<file path="src/rtl/lattice_scheduler_if.sv">
// Host/lattice-facing bundle of the lattice job scheduler.
// Every valid/ready pair transfers on a cycle where both are high; a producer holds data stable until then.
interface lattice_scheduler_if #(
   parameter int ID_W = 8
);
   logic            work_valid;
   logic            work_ready;
   logic [255:0]    work_midstate;
   logic [95:0]     work_tail;
   logic [ID_W-1:0] work_id;

   logic            lat_valid;
   logic            lat_newwork;
   logic            lat_flush;
   logic [255:0]    lat_midstate;
   logic [95:0]     lat_tail;
   logic [31:0]     lat_nonce_base;

   logic            res_valid;
   logic [31:0]     res_nonce;

   logic            found_valid;
   logic            found_ready;
   logic [31:0]     found_nonce;
   logic [ID_W-1:0] found_id;

   logic            done_valid;
   logic [ID_W-1:0] done_id;
   logic            busy;
   logic [7:0]      drop_count;
   logic [1:0]      dbg_state;

   modport slave (
      input  work_valid, work_midstate, work_tail, work_id,
      input  res_valid, res_nonce, found_ready,
      output work_ready, lat_valid, lat_newwork, lat_flush, lat_midstate, lat_tail,
      output lat_nonce_base, found_valid, found_nonce, found_id,
      output done_valid, done_id, busy, drop_count, dbg_state
   );

   modport master (
      output work_valid, work_midstate, work_tail, work_id,
      output res_valid, res_nonce, found_ready,
      input  work_ready, lat_valid, lat_newwork, lat_flush, lat_midstate, lat_tail,
      input  lat_nonce_base, found_valid, found_nonce, found_id,
      input  done_valid, done_id, busy, drop_count, dbg_state
   );
endinterface

</file>
<file path="src/rtl/lattice_scheduler.sv">
// Job sequencer: broadcasts a job into the lattice, sweeps the nonce space,
// drains the pipeline and reports hits followed by a per-job done pulse.
module lattice_scheduler #(
   parameter int LOG2_NUM_CORES = 1,
   parameter int NONCE_BITS     = 32,
   parameter int PIPE_DEPTH     = 8,
   parameter int ID_W           = 8
) (
   input logic                clk,
   input logic                rst,
   lattice_scheduler_if.slave bus
);
   localparam int CW = $clog2(PIPE_DEPTH + 1);
   localparam logic [NONCE_BITS-1:0] STEP = NONCE_BITS'(1) << LOG2_NUM_CORES;
   localparam logic [NONCE_BITS-1:0] LAST = ~(STEP - NONCE_BITS'(1));

   typedef enum logic [1:0] {IDLE = 2'd0, RUN = 2'd1, DRAIN = 2'd2, REPORT = 2'd3} state_t;

   state_t          state, state_nx;
   logic [NONCE_BITS-1:0] base;
   logic            first, flush_q, found_full, done_q;
   logic [CW-1:0]   drain_cnt, discard;
   logic [255:0]    midstate;
   logic [95:0]     tail;
   logic [ID_W-1:0] job_id, found_id_q, done_id_q;
   logic [31:0]     found_nonce_q;
   logic [7:0]      drops;
   logic            accept, issue, last_issue, drain_end, res_take, report_go;

   // Gated by reset so every output reads 0 while reset is held.
   assign bus.work_ready = rst && (state != REPORT);
   assign accept     = bus.work_valid && bus.work_ready;
   assign issue      = (state == RUN) && !flush_q;
   assign last_issue = issue && (base == LAST);
   assign drain_end  = (state == DRAIN) && (drain_cnt == CW'(PIPE_DEPTH - 1));
   assign res_take   = bus.res_valid && (discard == '0) && (state != IDLE);
   // Done only once the buffer is certain to be empty next cycle, so each hit precedes its done.
   assign report_go  = (state == REPORT) && (!found_full || bus.found_ready) && !res_take;

   assign bus.lat_valid      = issue;
   assign bus.lat_newwork    = issue && first;
   assign bus.lat_flush      = flush_q;
   assign bus.lat_midstate   = midstate;
   assign bus.lat_tail       = tail;
   assign bus.lat_nonce_base = 32'(base);
   assign bus.found_valid    = found_full;
   assign bus.found_nonce    = found_nonce_q;
   assign bus.found_id       = found_id_q;
   assign bus.done_valid     = done_q;
   assign bus.done_id        = done_id_q;
   assign bus.busy           = (state != IDLE);
   assign bus.drop_count     = drops;
   assign bus.dbg_state      = state;

   always_comb begin
      state_nx = state;
      case (state)
         IDLE:    if (accept) state_nx = RUN;
         RUN:     if (accept) state_nx = RUN;
                  else if (last_issue) state_nx = DRAIN;
         DRAIN:   if (accept) state_nx = RUN;
                  else if (drain_end) state_nx = REPORT;
         REPORT:  if (report_go) state_nx = IDLE;
         default: state_nx = IDLE;
      endcase
   end

   always_ff @(posedge clk or negedge rst) begin
      if (!rst) state <= IDLE;
      else      state <= state_nx;
   end

   always_ff @(posedge clk or negedge rst) begin
      if (!rst) begin
         base          <= '0;
         first         <= 1'b0;
         flush_q       <= 1'b0;
         drain_cnt     <= '0;
         discard       <= '0;
         midstate      <= '0;
         tail          <= '0;
         job_id        <= '0;
         found_full    <= 1'b0;
         found_nonce_q <= '0;
         found_id_q    <= '0;
         drops         <= '0;
         done_q        <= 1'b0;
         done_id_q     <= '0;
      end else begin
         done_q <= report_go;
         if (report_go) done_id_q <= job_id;

         // A preempt flushes the lattice and blanks its results for one pipeline depth.
         if (accept && (state != IDLE)) discard <= CW'(PIPE_DEPTH);
         else if (discard != '0)        discard <= discard - CW'(1);

         if (accept) begin
            midstate <= bus.work_midstate;
            tail     <= bus.work_tail;
            job_id   <= bus.work_id;
            base     <= '0;
            first    <= 1'b1;
            flush_q  <= (state != IDLE);
         end else begin
            flush_q <= 1'b0;
            if (issue) begin
               base  <= base + STEP;
               first <= 1'b0;
            end
         end

         if (state == DRAIN) drain_cnt <= drain_cnt + CW'(1);
         else                drain_cnt <= '0;

         if (res_take) begin
            if (found_full && !bus.found_ready) begin
               if (drops != 8'hff) drops <= drops + 8'd1;
            end else begin
               found_full    <= 1'b1;
               found_nonce_q <= bus.res_nonce;
               found_id_q    <= job_id;
            end
         end else if (found_full && bus.found_ready) begin
            found_full <= 1'b0;
         end
      end
   end
endmodule
</file>
<file path="src/flat_wrapper.sv">
// flat-port wrapper written by rule: the top's interface ports become plain ports
module lattice_scheduler_flat 
#(
   parameter int LOG2_NUM_CORES = 1,
   parameter int NONCE_BITS     = 32,
   parameter int PIPE_DEPTH     = 8,
   parameter int ID_W           = 8
)
  (clk, rst, bus_work_valid, bus_work_midstate, bus_work_tail, bus_work_id, bus_res_valid, bus_res_nonce, bus_found_ready, bus_work_ready, bus_lat_valid, bus_lat_newwork, bus_lat_flush, bus_lat_midstate, bus_lat_tail, bus_lat_nonce_base, bus_found_valid, bus_found_nonce, bus_found_id, bus_done_valid, bus_done_id, bus_busy, bus_drop_count, bus_dbg_state);
  lattice_scheduler_if #(.ID_W(ID_W)) bus_i ();
  input logic clk;
  input logic rst;
  input wire logic [$bits(bus_i.work_valid)-1:0] bus_work_valid;
  input wire logic [$bits(bus_i.work_midstate)-1:0] bus_work_midstate;
  input wire logic [$bits(bus_i.work_tail)-1:0] bus_work_tail;
  input wire logic [$bits(bus_i.work_id)-1:0] bus_work_id;
  input wire logic [$bits(bus_i.res_valid)-1:0] bus_res_valid;
  input wire logic [$bits(bus_i.res_nonce)-1:0] bus_res_nonce;
  input wire logic [$bits(bus_i.found_ready)-1:0] bus_found_ready;
  output wire logic [$bits(bus_i.work_ready)-1:0] bus_work_ready;
  output wire logic [$bits(bus_i.lat_valid)-1:0] bus_lat_valid;
  output wire logic [$bits(bus_i.lat_newwork)-1:0] bus_lat_newwork;
  output wire logic [$bits(bus_i.lat_flush)-1:0] bus_lat_flush;
  output wire logic [$bits(bus_i.lat_midstate)-1:0] bus_lat_midstate;
  output wire logic [$bits(bus_i.lat_tail)-1:0] bus_lat_tail;
  output wire logic [$bits(bus_i.lat_nonce_base)-1:0] bus_lat_nonce_base;
  output wire logic [$bits(bus_i.found_valid)-1:0] bus_found_valid;
  output wire logic [$bits(bus_i.found_nonce)-1:0] bus_found_nonce;
  output wire logic [$bits(bus_i.found_id)-1:0] bus_found_id;
  output wire logic [$bits(bus_i.done_valid)-1:0] bus_done_valid;
  output wire logic [$bits(bus_i.done_id)-1:0] bus_done_id;
  output wire logic [$bits(bus_i.busy)-1:0] bus_busy;
  output wire logic [$bits(bus_i.drop_count)-1:0] bus_drop_count;
  output wire logic [$bits(bus_i.dbg_state)-1:0] bus_dbg_state;
  assign bus_i.work_valid = bus_work_valid;
  assign bus_i.work_midstate = bus_work_midstate;
  assign bus_i.work_tail = bus_work_tail;
  assign bus_i.work_id = bus_work_id;
  assign bus_i.res_valid = bus_res_valid;
  assign bus_i.res_nonce = bus_res_nonce;
  assign bus_i.found_ready = bus_found_ready;
  assign bus_work_ready = bus_i.work_ready;
  assign bus_lat_valid = bus_i.lat_valid;
  assign bus_lat_newwork = bus_i.lat_newwork;
  assign bus_lat_flush = bus_i.lat_flush;
  assign bus_lat_midstate = bus_i.lat_midstate;
  assign bus_lat_tail = bus_i.lat_tail;
  assign bus_lat_nonce_base = bus_i.lat_nonce_base;
  assign bus_found_valid = bus_i.found_valid;
  assign bus_found_nonce = bus_i.found_nonce;
  assign bus_found_id = bus_i.found_id;
  assign bus_done_valid = bus_i.done_valid;
  assign bus_done_id = bus_i.done_id;
  assign bus_busy = bus_i.busy;
  assign bus_drop_count = bus_i.drop_count;
  assign bus_dbg_state = bus_i.dbg_state;
  lattice_scheduler #(.LOG2_NUM_CORES(LOG2_NUM_CORES), .NONCE_BITS(NONCE_BITS), .PIPE_DEPTH(PIPE_DEPTH), .ID_W(ID_W)) u_core (.clk(clk), .rst(rst), .bus(bus_i));
endmodule
</file>
<file path="config.mk">
export PLATFORM = asap7
export DESIGN_NAME = lattice_scheduler_flat
export DESIGN_NICKNAME = d
export VERILOG_FILES = /design/src/rtl/lattice_scheduler_if.sv /design/src/rtl/lattice_scheduler.sv /design/src/flat_wrapper.sv
export SDC_FILE = /design/constraint.sdc
export NUM_CORES = 1
export LEC_CHECK = 0
export ABC_AREA = 1
export BUFFER_PORTS_ARGS = -buffer_cell BUFx2_ASAP7_75t_R
export CAP_MARGIN = 20
export CORE_AREA = 1 1 28.2 28.4
export CORNER = BC
export DETAILED_ROUTE_END_ITERATION = 12
export DIE_AREA = 0 0 29.2 29.4
export PLACE_DENSITY = 0.69
export RECOVER_POWER = 100
export SYNTH_ARGS = -nofsm -noshare
export SYNTH_HDL_FRONTEND = slang
export SYNTH_SLANG_ARGS = --single-unit
</file>
<file path="constraint.sdc">
# times in ps, capacitances in fF
create_clock -name clk -period 280 [get_ports clk]
set_input_delay 14 -clock clk [delete_from_list [all_inputs] [get_ports clk]]
set_output_delay 14 -clock clk [all_outputs]
set_load 5 [all_outputs]
</file>
==> results.py, run 1 <==
metrics = {
    "run_status": {
        "status": "finished, violations left",
        "violations": "negative hold slack, max-capacitance violations, max-slew violations",
    },
    "critical_path": {
        "cpPeakStageDelay_ps": 52,
        "cp-startpoint": "u_core.bus.dbg_state[1]",
        "path_max_fanout": 50,
        "start_kind": "flip-flop",
        "path_cells": "OAI21x1 -> NOR2x2 -> BUFx6f -> BUFx3 -> NOR2x1 -> AO21x1 -> BUFx2",
        "critPathKind": "reg -> reg",
        "cp.arrival_ps": 336,
        "r2r_end": "u_core.bus.lat_midstate[77]",
        "required_ps": 337,
        "rr_worst_depth": 7,
        "slowest_stage": "DFFASRHQNx1",
        "regToRegStartpoint": "u_core.bus.dbg_state[1]",
        "end_kind": "flip-flop",
        "crit_end": "u_core.bus.lat_midstate[77]",
        "ff2ff_setup_slack_ps": 0.9,
    },
    "grt": {
        "grt-ovfl-total": 0,
        "grt_usage_pct": 12.7,
        "grt_max_degree": 133,
        "grt_pass1_wl_mm": 13.9,
        "first_global_vias": 24444,
    },
    "clocking": {
        "clockBufferDepth": 3,
        "htreeDepth": 1,
        "cts_tree": "built",
        "clock_latency_ps": 75,
        "cts_buffers": 25,
        "clkSlewWorstSetupHoldPaths_ps": 17,
        "clkSinkCount": 461,
        "root_buffer": "BUFx8",
    },
    "place": {
        "io_buffers": 844,
        "hpwl_mm": 6.68,
        "placed_cells": 3630,
        "gp_congestion": 0.595,
        "preCtsSetupSlack_ps": 45.8,
    },
    "power": {
        "ir_drop_uv": 19300,
        "leakage_nw": 241,
        "p_per_area_nw_per_um2": 28200,
        "power_mw": 14.6,
    },
    "synthesis": {
        "synth_flop_cell": "DFFASRHQNx1",
        "yosysTopAreaCell": "DFFASRHQNx1",
        "synth_area_sq_um": 305,
        "ys_seq_area_share_pct": 57.4,
        "synth_most_common_cell": "NOR2x1",
        "ys.warnings.count": 1,
        "async_flop_share_pct": 100,
        "synth-seq-cells": 461,
        "ys_top_cells_by_area": "DFFASRHQNx1 (57%), NOR2x1 (14%), AO21x1 (12%)",
        "avgSynthCellArea_sq_um": 0.143,
        "ys_types": 34,
        "ys_top_cells_by_count": "NOR2x1 (475), INVx1 (468), DFFASRHQNx1 (461), AO21x1 (410), NAND2x1 (74)",
        "synth.top_cell.area_share_pct": 57.4,
        "synthCells": 2129,
    },
    "floorplanning": {
        "ios": 846,
        "die_x_microns": 29.2,
        "rows": 101,
        "die_h_microns": 29.4,
        "fp.dieArea_sq_um": 858,
        "initial_core_util_pct": 41.1,
        "core-area_sq_um": 741,
    },
    "route": {
        "via_per_inst": 6.25,
        "wl_m4_mm": 2.11,
        "vias": 33073,
        "detail_route.wl_per_cell_microns": 2.30,
        "drt-m2-wl_mm": 3.35,
        "drtIter0Drc": 732,
        "ant_nets": 0,
        "dr_wl_m3_mm": 5.98,
        "wirelength_mm": 12.2,
        "drc": 0,
        "dr.pass1.iters": 5,
    },
    "sta": {
        "worst_hold_slack_ps": -14.2,
        "drv_slew": 133,
        "worstMarginPinSlew_ps": 455,
        "rsz0062_at_grt": "false",
        "fmax_ghz": 3.58,
        "fin_worst_skew_ps": 7.98,
        "min_period_over_period_pct": 99.7,
        "fin_crit_ps": 279,
        "slew-limit-headroom_pct": -42.3,
        "setup_ws_ps": 0.923,
        "hold_viol_final": 185,
        "tns_ps": 0,
        "setup_viol": 0,
    },
    "worst_hold_path": {
        "worst_hold_path_type": "in -> reg",
    },
    "layout": {
        "antennaDiodeCount": 0,
        "area_growth_pct": 69.9,
        "drive_gt1_share_pct": 51.5,
        "final_cells": 5295,
        "nFillCells": 2675,
        "nets": 5422,
    },
    "run": {
        "maxCapViolations": 1,
    },
}
## flip-flops by register name (all words and copies together), names as in the netlist
signal,flops
u_core.bus.found_nonce,32
u_core.bus.lat_midstate,256
u_core.bus.drop_count,8
u_core.bus.lat_nonce_base,31
u_core.bus.dbg_state,2
u_core.bus.done_id,8
u_core.drain_cnt,4
u_core.job_id,8
u_core.bus.found_valid,1
u_core.bus.lat_tail,96
u_core.bus.done_valid,1
u_core.discard,4
u_core.bus.found_id,8
u_core.bus.lat_flush,1
u_core.first,1
## how the worst min path moves through the flow
stage | startpoint | endpoint | cells after the start
4_1_cts | bus_work_midstate[37] | u_core.bus.lat_midstate[37] | 2
6_report | bus_work_midstate[112] | u_core.bus.lat_midstate[112] | 5
2_1_floorplan | rst | u_core.bus.dbg_state[0] | 0
3_5_place_dp | rst | u_core.bus.lat_nonce_base[21] | 1
3_3_place_gp | rst | u_core.job_id[0] | 1
5_1_grt | bus_res_nonce[3] | u_core.bus.found_nonce[3] | 5
## metal layers
metal	vias up	share of wire, %	global-route usage [%]
M5	2	6.1	4.42
M2	16962	27	28.0
M3	3803	49	24.1
M4	624	17	6.48
M1	11682	-	-
M6	0	0.0082	0
M7	-	0	0
## per-stage QoR
stage / area [sq um] / utilization (%)
2_1_floorplan: 325 / -
3_3_place_gp: 390 / 52.7
3_5_place_dp: 390 / 52.7
4_1_cts: 455 / 61.4
5_1_grt: 517 / 69.8
6_report: 517 / 69.8
## critical path, delay by kind of cell, from the launching register on
kind | cells | cell delay [ps]
DFF | 1 | 52
and+or+nand+nor | 2 | 43
AOI/OAI and AO/OA | 2 | 41
buffers and inverters | 3 | 88
## cells by family (layout without fill, tap and decap cells)
logic type | after synthesis | count (layout) | share of synthesized area [%]
flops | 461 | 461 | 57.4
simple gates | 614 | 614 | 18.3
xor+xnor | 8 | 8 | 0.426
buf+inv | 569 | 3022 | 9.63
other cells | 2 | 462 | 0.0287
compound gates | 475 | 475 | 14.2
## layout by cell type, fill, tap and decap left out, drive strengths merged
| master | n |
|---|---|
| OR2 | 1 |
| OA21 | 13 |
| AOI22 | 1 |
| NAND3 | 9 |
| AO21 | 410 |
| NAND2 | 81 |
| NOR3 | 5 |
| INV | 478 |
| DFFASRHQN | 461 |
| OA22 | 1 |
| OAI21 | 35 |
| AND2 | 12 |
| XNOR2 | 2 |
| OA211 | 2 |
| NOR2 | 481 |
| TIELO | 1 |
| AOI21 | 12 |
| AOI211 | 1 |
| TIEHI | 461 |
| AND3 | 20 |
| AND4 | 4 |
| OR4 | 1 |
| XOR2 | 6 |
| BUF | 2544 |
## area by class of cell
class	instances	area (sq um)	share of cell area (%)
repair buffers	2505	184	35.5
flip-flops and latches	461	175	33.8
multi-input cells	1097	100	19.3
inverters	473	20.7	4.00
tie cells	462	20.2	3.91
clock buffers	39	10.1	1.95
well taps	253	7.38	1.43
clock inverters	5	0.437	0.0846
## report_power, final
group,internal [mW],total [mW],leakage (nW),switching (mW)
logic,3.51,7.87,178,4.36
registers,3.87,4.79,52.3,0.921
clock network,1.02,1.92,10.2,0.900
total,8.39,14.6,241,6.18
## what timing repair did
action,in CTS,in global routing
hold endpoints to repair,547,409
hold buffers,738,883
setup buffers,0,0
setup endpoints to repair,0,0
gates resized for setup,0,0
(Power assumes the default switching activity.)
==> run 2, diff against run 1 <==
PLACE_DENSITY = default   (was 0.69)
PLACE_DENSITY_LB_ADDON = 0.08   (was default)
clock period = 340 ps   (was 280 ps; I/O delays follow)
==> run 2 against run 1 <==
The flow still finishes with violations (negative hold slack, max-capacitance violations, max-slew violations). Sequential share of layout area up 0.12 points. Clock power down 19%. Power down 19%. Count of clock-buffer cells in the layout down 4. Setup slack better by 15 ps. Largest power group unchanged.
==> results.py, run 2 (same netlist as run 1, synthesis figures left out) <==
metrics = {
    "layout": {
        "drive_gt1_share_pct": 51.3,
        "antennaDiodeCount": 0,
        "final_common_cell": "BUFx2",
        "nets": 5402,
        "fin_util_pct": 69.6,
        "area_growth_pct": 69.3,
        "final_cell_mix": "BUFx2 (2480), NOR2x1 (477), INVx1 (472)",
        "stdcell_area_sq_um": 516,
        "largest_reg_flops": 256,
    },
    "critical_path": {
        "end_kind": "flip-flop",
        "path_max_fanout": 54,
        "start_kind": "flip-flop",
        "required_ps": 397,
        "critPathKind": "reg -> reg",
        "ff2ff_setup_slack_ps": 16,
        "cp.arrival_ps": 381,
    },
    "floorplanning": {
        "fp.dieArea_sq_um": 858,
        "ios": 846,
        "die_x_microns": 29.2,
        "initial_core_util_pct": 41.1,
        "core-area_sq_um": 741,
        "die_h_microns": 29.4,
        "rows": 101,
    },
    "clocking": {
        "clkSinkCount": 461,
        "cts_tree": "built",
        "htreeDepth": 1,
        "clockBufferDepth": 3,
        "root_buffer": "BUFx8",
        "cts_buffers": 25,
        "clock_latency_ps": 75,
        "clkSlewWorstSetupHoldPaths_ps": 16,
    },
    "grt": {
        "grt_max_degree": 120,
        "grt-ovfl-total": 0,
        "first_global_vias": 25270,
        "grt_pass1_wl_mm": 14.3,
        "grt_usage_pct": 13.1,
    },
    "place": {
        "io_buffers": 844,
        "placedInstanceArea_sq_um": 389,
        "hpwl_mm": 7.30,
        "gp_congestion": 0.596,
    },
    "route": {
        "ant_nets": 0,
        "vias": 31565,
        "drt-m2-wl_mm": 3.37,
        "via_per_inst": 5.98,
        "dr_wl_m3_mm": 5.51,
        "wl_m4_mm": 1.72,
        "drc": 0,
        "wirelength_mm": 11.3,
        "detail_route.wl_per_cell_microns": 2.13,
        "dr.pass1.iters": 4,
        "top_layer": "M6",
        "drtIter0Drc": 639,
    },
    "power": {
        "p_per_area_nw_per_um2": 23000,
        "ir_drop_uv": 14700,
        "leakage_nw": 239,
        "power_mw": 11.8,
    },
    "sta": {
        "hold_viol_final": 125,
        "worst_hold_slack_ps": -9.71,
        "min_period_over_period_pct": 95.4,
        "fin_crit_ps": 324,
        "worstMarginPinSlew_ps": 456,
        "setup_viol": 0,
        "slew-limit-headroom_pct": -42.6,
        "rsz0062_at_grt": "false",
        "fin_worst_skew_ps": 8.34,
        "tns_ps": 0,
        "drv_slew": 93,
        "fmax_ghz": 3.08,
    },
    "run_status": {
        "violations": "negative hold slack, max-capacitance violations, max-slew violations",
        "status": "finished, violations left",
    },
    "run": {
        "maxCapViolations": 1,
    },
    "worst_hold_path": {
        "worst_hold_path_type": "in -> reg",
    },
}
-- run 2: cell types whose count changed in the layout (fill, tap and decap cells not counted), moves of 3 or more --
cell and delta:
BUFx2 -11, BUFx6f -5, BUFx3 -4, BUFx8 -3
-- run 2: power by group --
part	internal (mW)	switching [mW]	leakage (nW)
registers	3.19	0.723	52.3
clock network	0.795	0.760	10.0
logic	2.88	3.49	177
total	6.86	4.97	239
-- run 2: path summary, 6_finish.rpt --
check,from,end,depth (start not counted)
setup / recovery,u_core.bus.dbg_state[1],u_core.bus.lat_midstate[184],7
min in group asynchronous,rst,u_core.bus.lat_midstate[223],5
max in group asynchronous,rst,u_core.bus.lat_nonce_base[27],7
setup reg to reg,u_core.bus.dbg_state[1],u_core.bus.lat_midstate[184],7
hold reg to reg,u_core.discard[3],u_core.discard[3],1
hold / removal,bus_work_midstate[66],u_core.bus.lat_midstate[66],5
-- run 2: metal layers --
layer | up-vias | global-route usage [%]
M1 | 11644 | -
M2 | 16498 | 27.5
M3 | 2827 | 24.8
M4 | 592 | 7.27
M5 | 4 | 5.49
M6 | 0 | 0
M7 | - | 0.111
-- run 2: area by class of cell --
class                   instances  area (sq um)
flip-flops and latches        461           175
repair buffers               2485           182
clock buffers                  35          9.32
well taps                     253          7.38
tie cells                     462          20.2
fillers                      3476           225
inverters                     473          20.7
clock inverters                10          1.43
multi-input cells            1097          99.9
-- run 2: repair_timing --
action,4_1_cts,5_1_grt
gates resized for setup,0,0
endpoints found under the hold margin,593,401
setup buffers,0,0
hold buffers,733,880
setup endpoints to repair,0,0
-- run 2: critical path, stage by stage (launching register included) --
cell	delay, ps
DFFASRHQNx1	66
OAI21x1	30
NOR2x2	27
BUFx2	40
BUFx3	43
NOR2x1	21
AO21x1	15
BUFx2	14
-- run 2: metrics by stage --
| stage | std cells | setup slack, ps |
|---|---|---|
| global route | 5276 | 9.87 |
| finish | 5276 | 15.6 |
| floorplan | 2589 | 137 |
| detailed placement | 3618 | 76.9 |
| global placement | 3618 | 86.0 |
| CTS | 4396 | 57.5 |
==> run 3, diff against run 2 <==
HOLD_SLACK_MARGIN = 5.0   (was default)
==> run 3 against run 2 <==
The flow finishes with violations (negative hold slack, max-capacitance violations, max-slew violations, negative setup slack). Worst hold slack worse by 3.1 ps. Sequential power about the same. Count of clock-buffer cells in the layout did not move.
==> results.py, run 3 (same netlist as run 1, synthesis figures left out) <==
metrics = {
    "layout": {
        "final_cell_mix": "BUFx2 (2481), NOR2x1 (477), INVx1 (472)",
        "multi_input_area_sq_um": 99.9,
        "antennaDiodeCount": 0,
        "largest_reg_flops": 256,
        "final_cells": 5277,
        "nFillCells": 3457,
        "nets": 5403,
        "area_growth_pct": 69.3,
        "regArea_sq_um": 175,
        "stdcell_area_sq_um": 516,
        "final_common_cell": "BUFx2",
        "drive_gt1_share_pct": 51.3,
    },
    "grt": {
        "grt_max_degree": 120,
        "grt-ovfl-total": 0,
        "grt_pass1_wl_mm": 14.3,
        "grt_usage_pct": 13.1,
        "first_global_vias": 25269,
    },
    "critical_path": {
        "slowest_stage": "DFFASRHQNx1",
        "start_kind": "flip-flop",
        "end_kind": "flip-flop",
        "r2r_end": "u_core.bus.lat_tail[76]",
        "ff2ff_setup_slack_ps": -2,
        "cp-startpoint": "u_core.bus.dbg_state[1]",
        "crit_end": "u_core.bus.lat_tail[76]",
        "path_cells": "OAI21x1 -> NOR2x2 -> BUFx6f -> NOR2x1 -> AO21x1 -> BUFx2",
        "critPathKind": "reg -> reg",
        "cp.buffers_inverters": 2,
        "cpPeakStageDelay_ps": 66,
        "regToRegStartpoint": "u_core.bus.dbg_state[1]",
        "path_max_fanout": 119,
        "cp.arrival_ps": 400,
        "cp.depth": 6,
        "rr_worst_depth": 6,
        "cp_top_family": "flip-flops",
        "required_ps": 398,
    },
    "sta": {
        "hold_viol_final": 185,
        "fin_worst_skew_ps": 9.12,
        "tns_ps": -2.04,
        "min_period_over_period_pct": 101,
        "worst_hold_slack_ps": -12.8,
        "rsz0062_at_grt": "false",
        "drv_slew": 136,
        "worstMarginPinSlew_ps": 401,
        "fmax_ghz": 2.92,
        "setup_viol": 1,
        "slew-limit-headroom_pct": -25.3,
        "fin_crit_ps": 342,
        "setup_ws_ps": -2.04,
    },
    "place": {
        "preCtsSetupSlack_ps": 76.9,
        "hpwl_mm": 7.30,
        "placed_cells": 3618,
        "gp_congestion": 0.596,
        "placedInstanceArea_sq_um": 389,
        "io_buffers": 844,
    },
    "clocking": {
        "clockBufferDepth": 3,
        "cts-resized-gates": 0,
        "root_buffer": "BUFx8",
        "cts_tree": "built",
        "clkSlewWorstSetupHoldPaths_ps": 24,
        "cts_buffers": 25,
        "htreeDepth": 1,
        "post-cts-setup-buffers": 0,
        "clkSinkCount": 461,
        "clock_latency_ps": 75,
    },
    "route": {
        "ant_nets": 0,
        "via_per_inst": 6.01,
        "detail_route.wl_per_cell_microns": 2.14,
        "drc": 0,
        "wirelength_mm": 11.3,
        "vias": 31738,
        "drtIter0Drc": 657,
        "dr.pass1.iters": 5,
    },
    "floorplanning": {
        "core-area_sq_um": 741,
        "initial_core_util_pct": 41.1,
        "die_x_microns": 29.2,
        "fp.dieArea_sq_um": 858,
        "ios": 846,
        "rows": 101,
        "die_h_microns": 29.4,
    },
    "worst_hold_path": {
        "worst_hold_path_type": "in -> reg",
    },
    "power": {
        "power_mw": 11.8,
        "leakage_nw": 239,
        "ir_drop_uv": 16000,
        "p_per_area_nw_per_um2": 23000,
    },
    "run_status": {
        "status": "finished, violations left",
        "violations": "negative hold slack, max-capacitance violations, max-slew violations, negative setup slack",
    },
    "run": {
        "maxCapViolations": 1,
    },
}
==> run 3: area by class of cell <==
type,instances,share of cell area (%)
repair buffers,2486,35.3
clock buffers,35,1.81
tie cells,462,3.92
inverters,473,4.02
clock inverters,10,0.277
flip-flops and latches,461,33.9
well taps,253,1.43
multi-input cells,1097,19.4
==> run 3: metal layers <==
metal / up-vias / global-route usage [%] / routed length [microns]
M3: 2809 / 24.8 / 5530
M2: 16667 / 27.5 / 3390
M1: 11646 / - / -
M5: 4 / 5.49 / 668
M4: 612 / 7.27 / 1730
M7: - / 0.111 / 0
M6: 0 / 0 / 0
==> run 3: metrics by stage <==
step | hold WS (ps) | utilization, %
after floorplan | 0.0965 | -
after global placement | 25.1 | 52.5
after detailed placement | 24.7 | 52.5
after CTS | -48.9 | 61.1
after global routing | -14.9 | 69.6
final | -12.8 | 69.6
==> run 3: worst min-delay path, cell delays in order <==
cell    delay, ps
BUFx2          10
BUFx2          12
BUFx2          12
AO21x1         14
BUFx2          13
==> run 3: report_power, final <==
group | internal, mW | leakage (nW) | total (mW) | switching, mW
combinational | 2.88 | 177 | 6.37 | 3.49
sequential | 3.19 | 52.3 | 3.91 | 0.727
clock | 0.795 | 10.0 | 1.56 | 0.765
total | 6.86 | 239 | 11.8 | 4.98
==> run 3: how the worst min path moves through the flow <==
stage,startpoint,endpoint,slack [ps],cells after the start
after global routing,bus_work_tail[13],u_core.bus.lat_tail[13],-15,5
after detailed placement,rst,u_core.bus.lat_midstate[223],25,1
final,bus_work_tail[39],u_core.bus.lat_tail[39],-13,5
after CTS,bus_work_midstate[100],u_core.bus.lat_midstate[100],-49,2
after global placement,rst,u_core.bus.lat_midstate[223],25,1
after floorplan,rst,u_core.bus.dbg_state[0],0.1,0
==> run 3: what timing repair did <==
item                                    4_1_cts  5_1_grt
hold buffers                                733      881
endpoints found under the hold margin       703      408
endpoints found under the setup margin        0        0
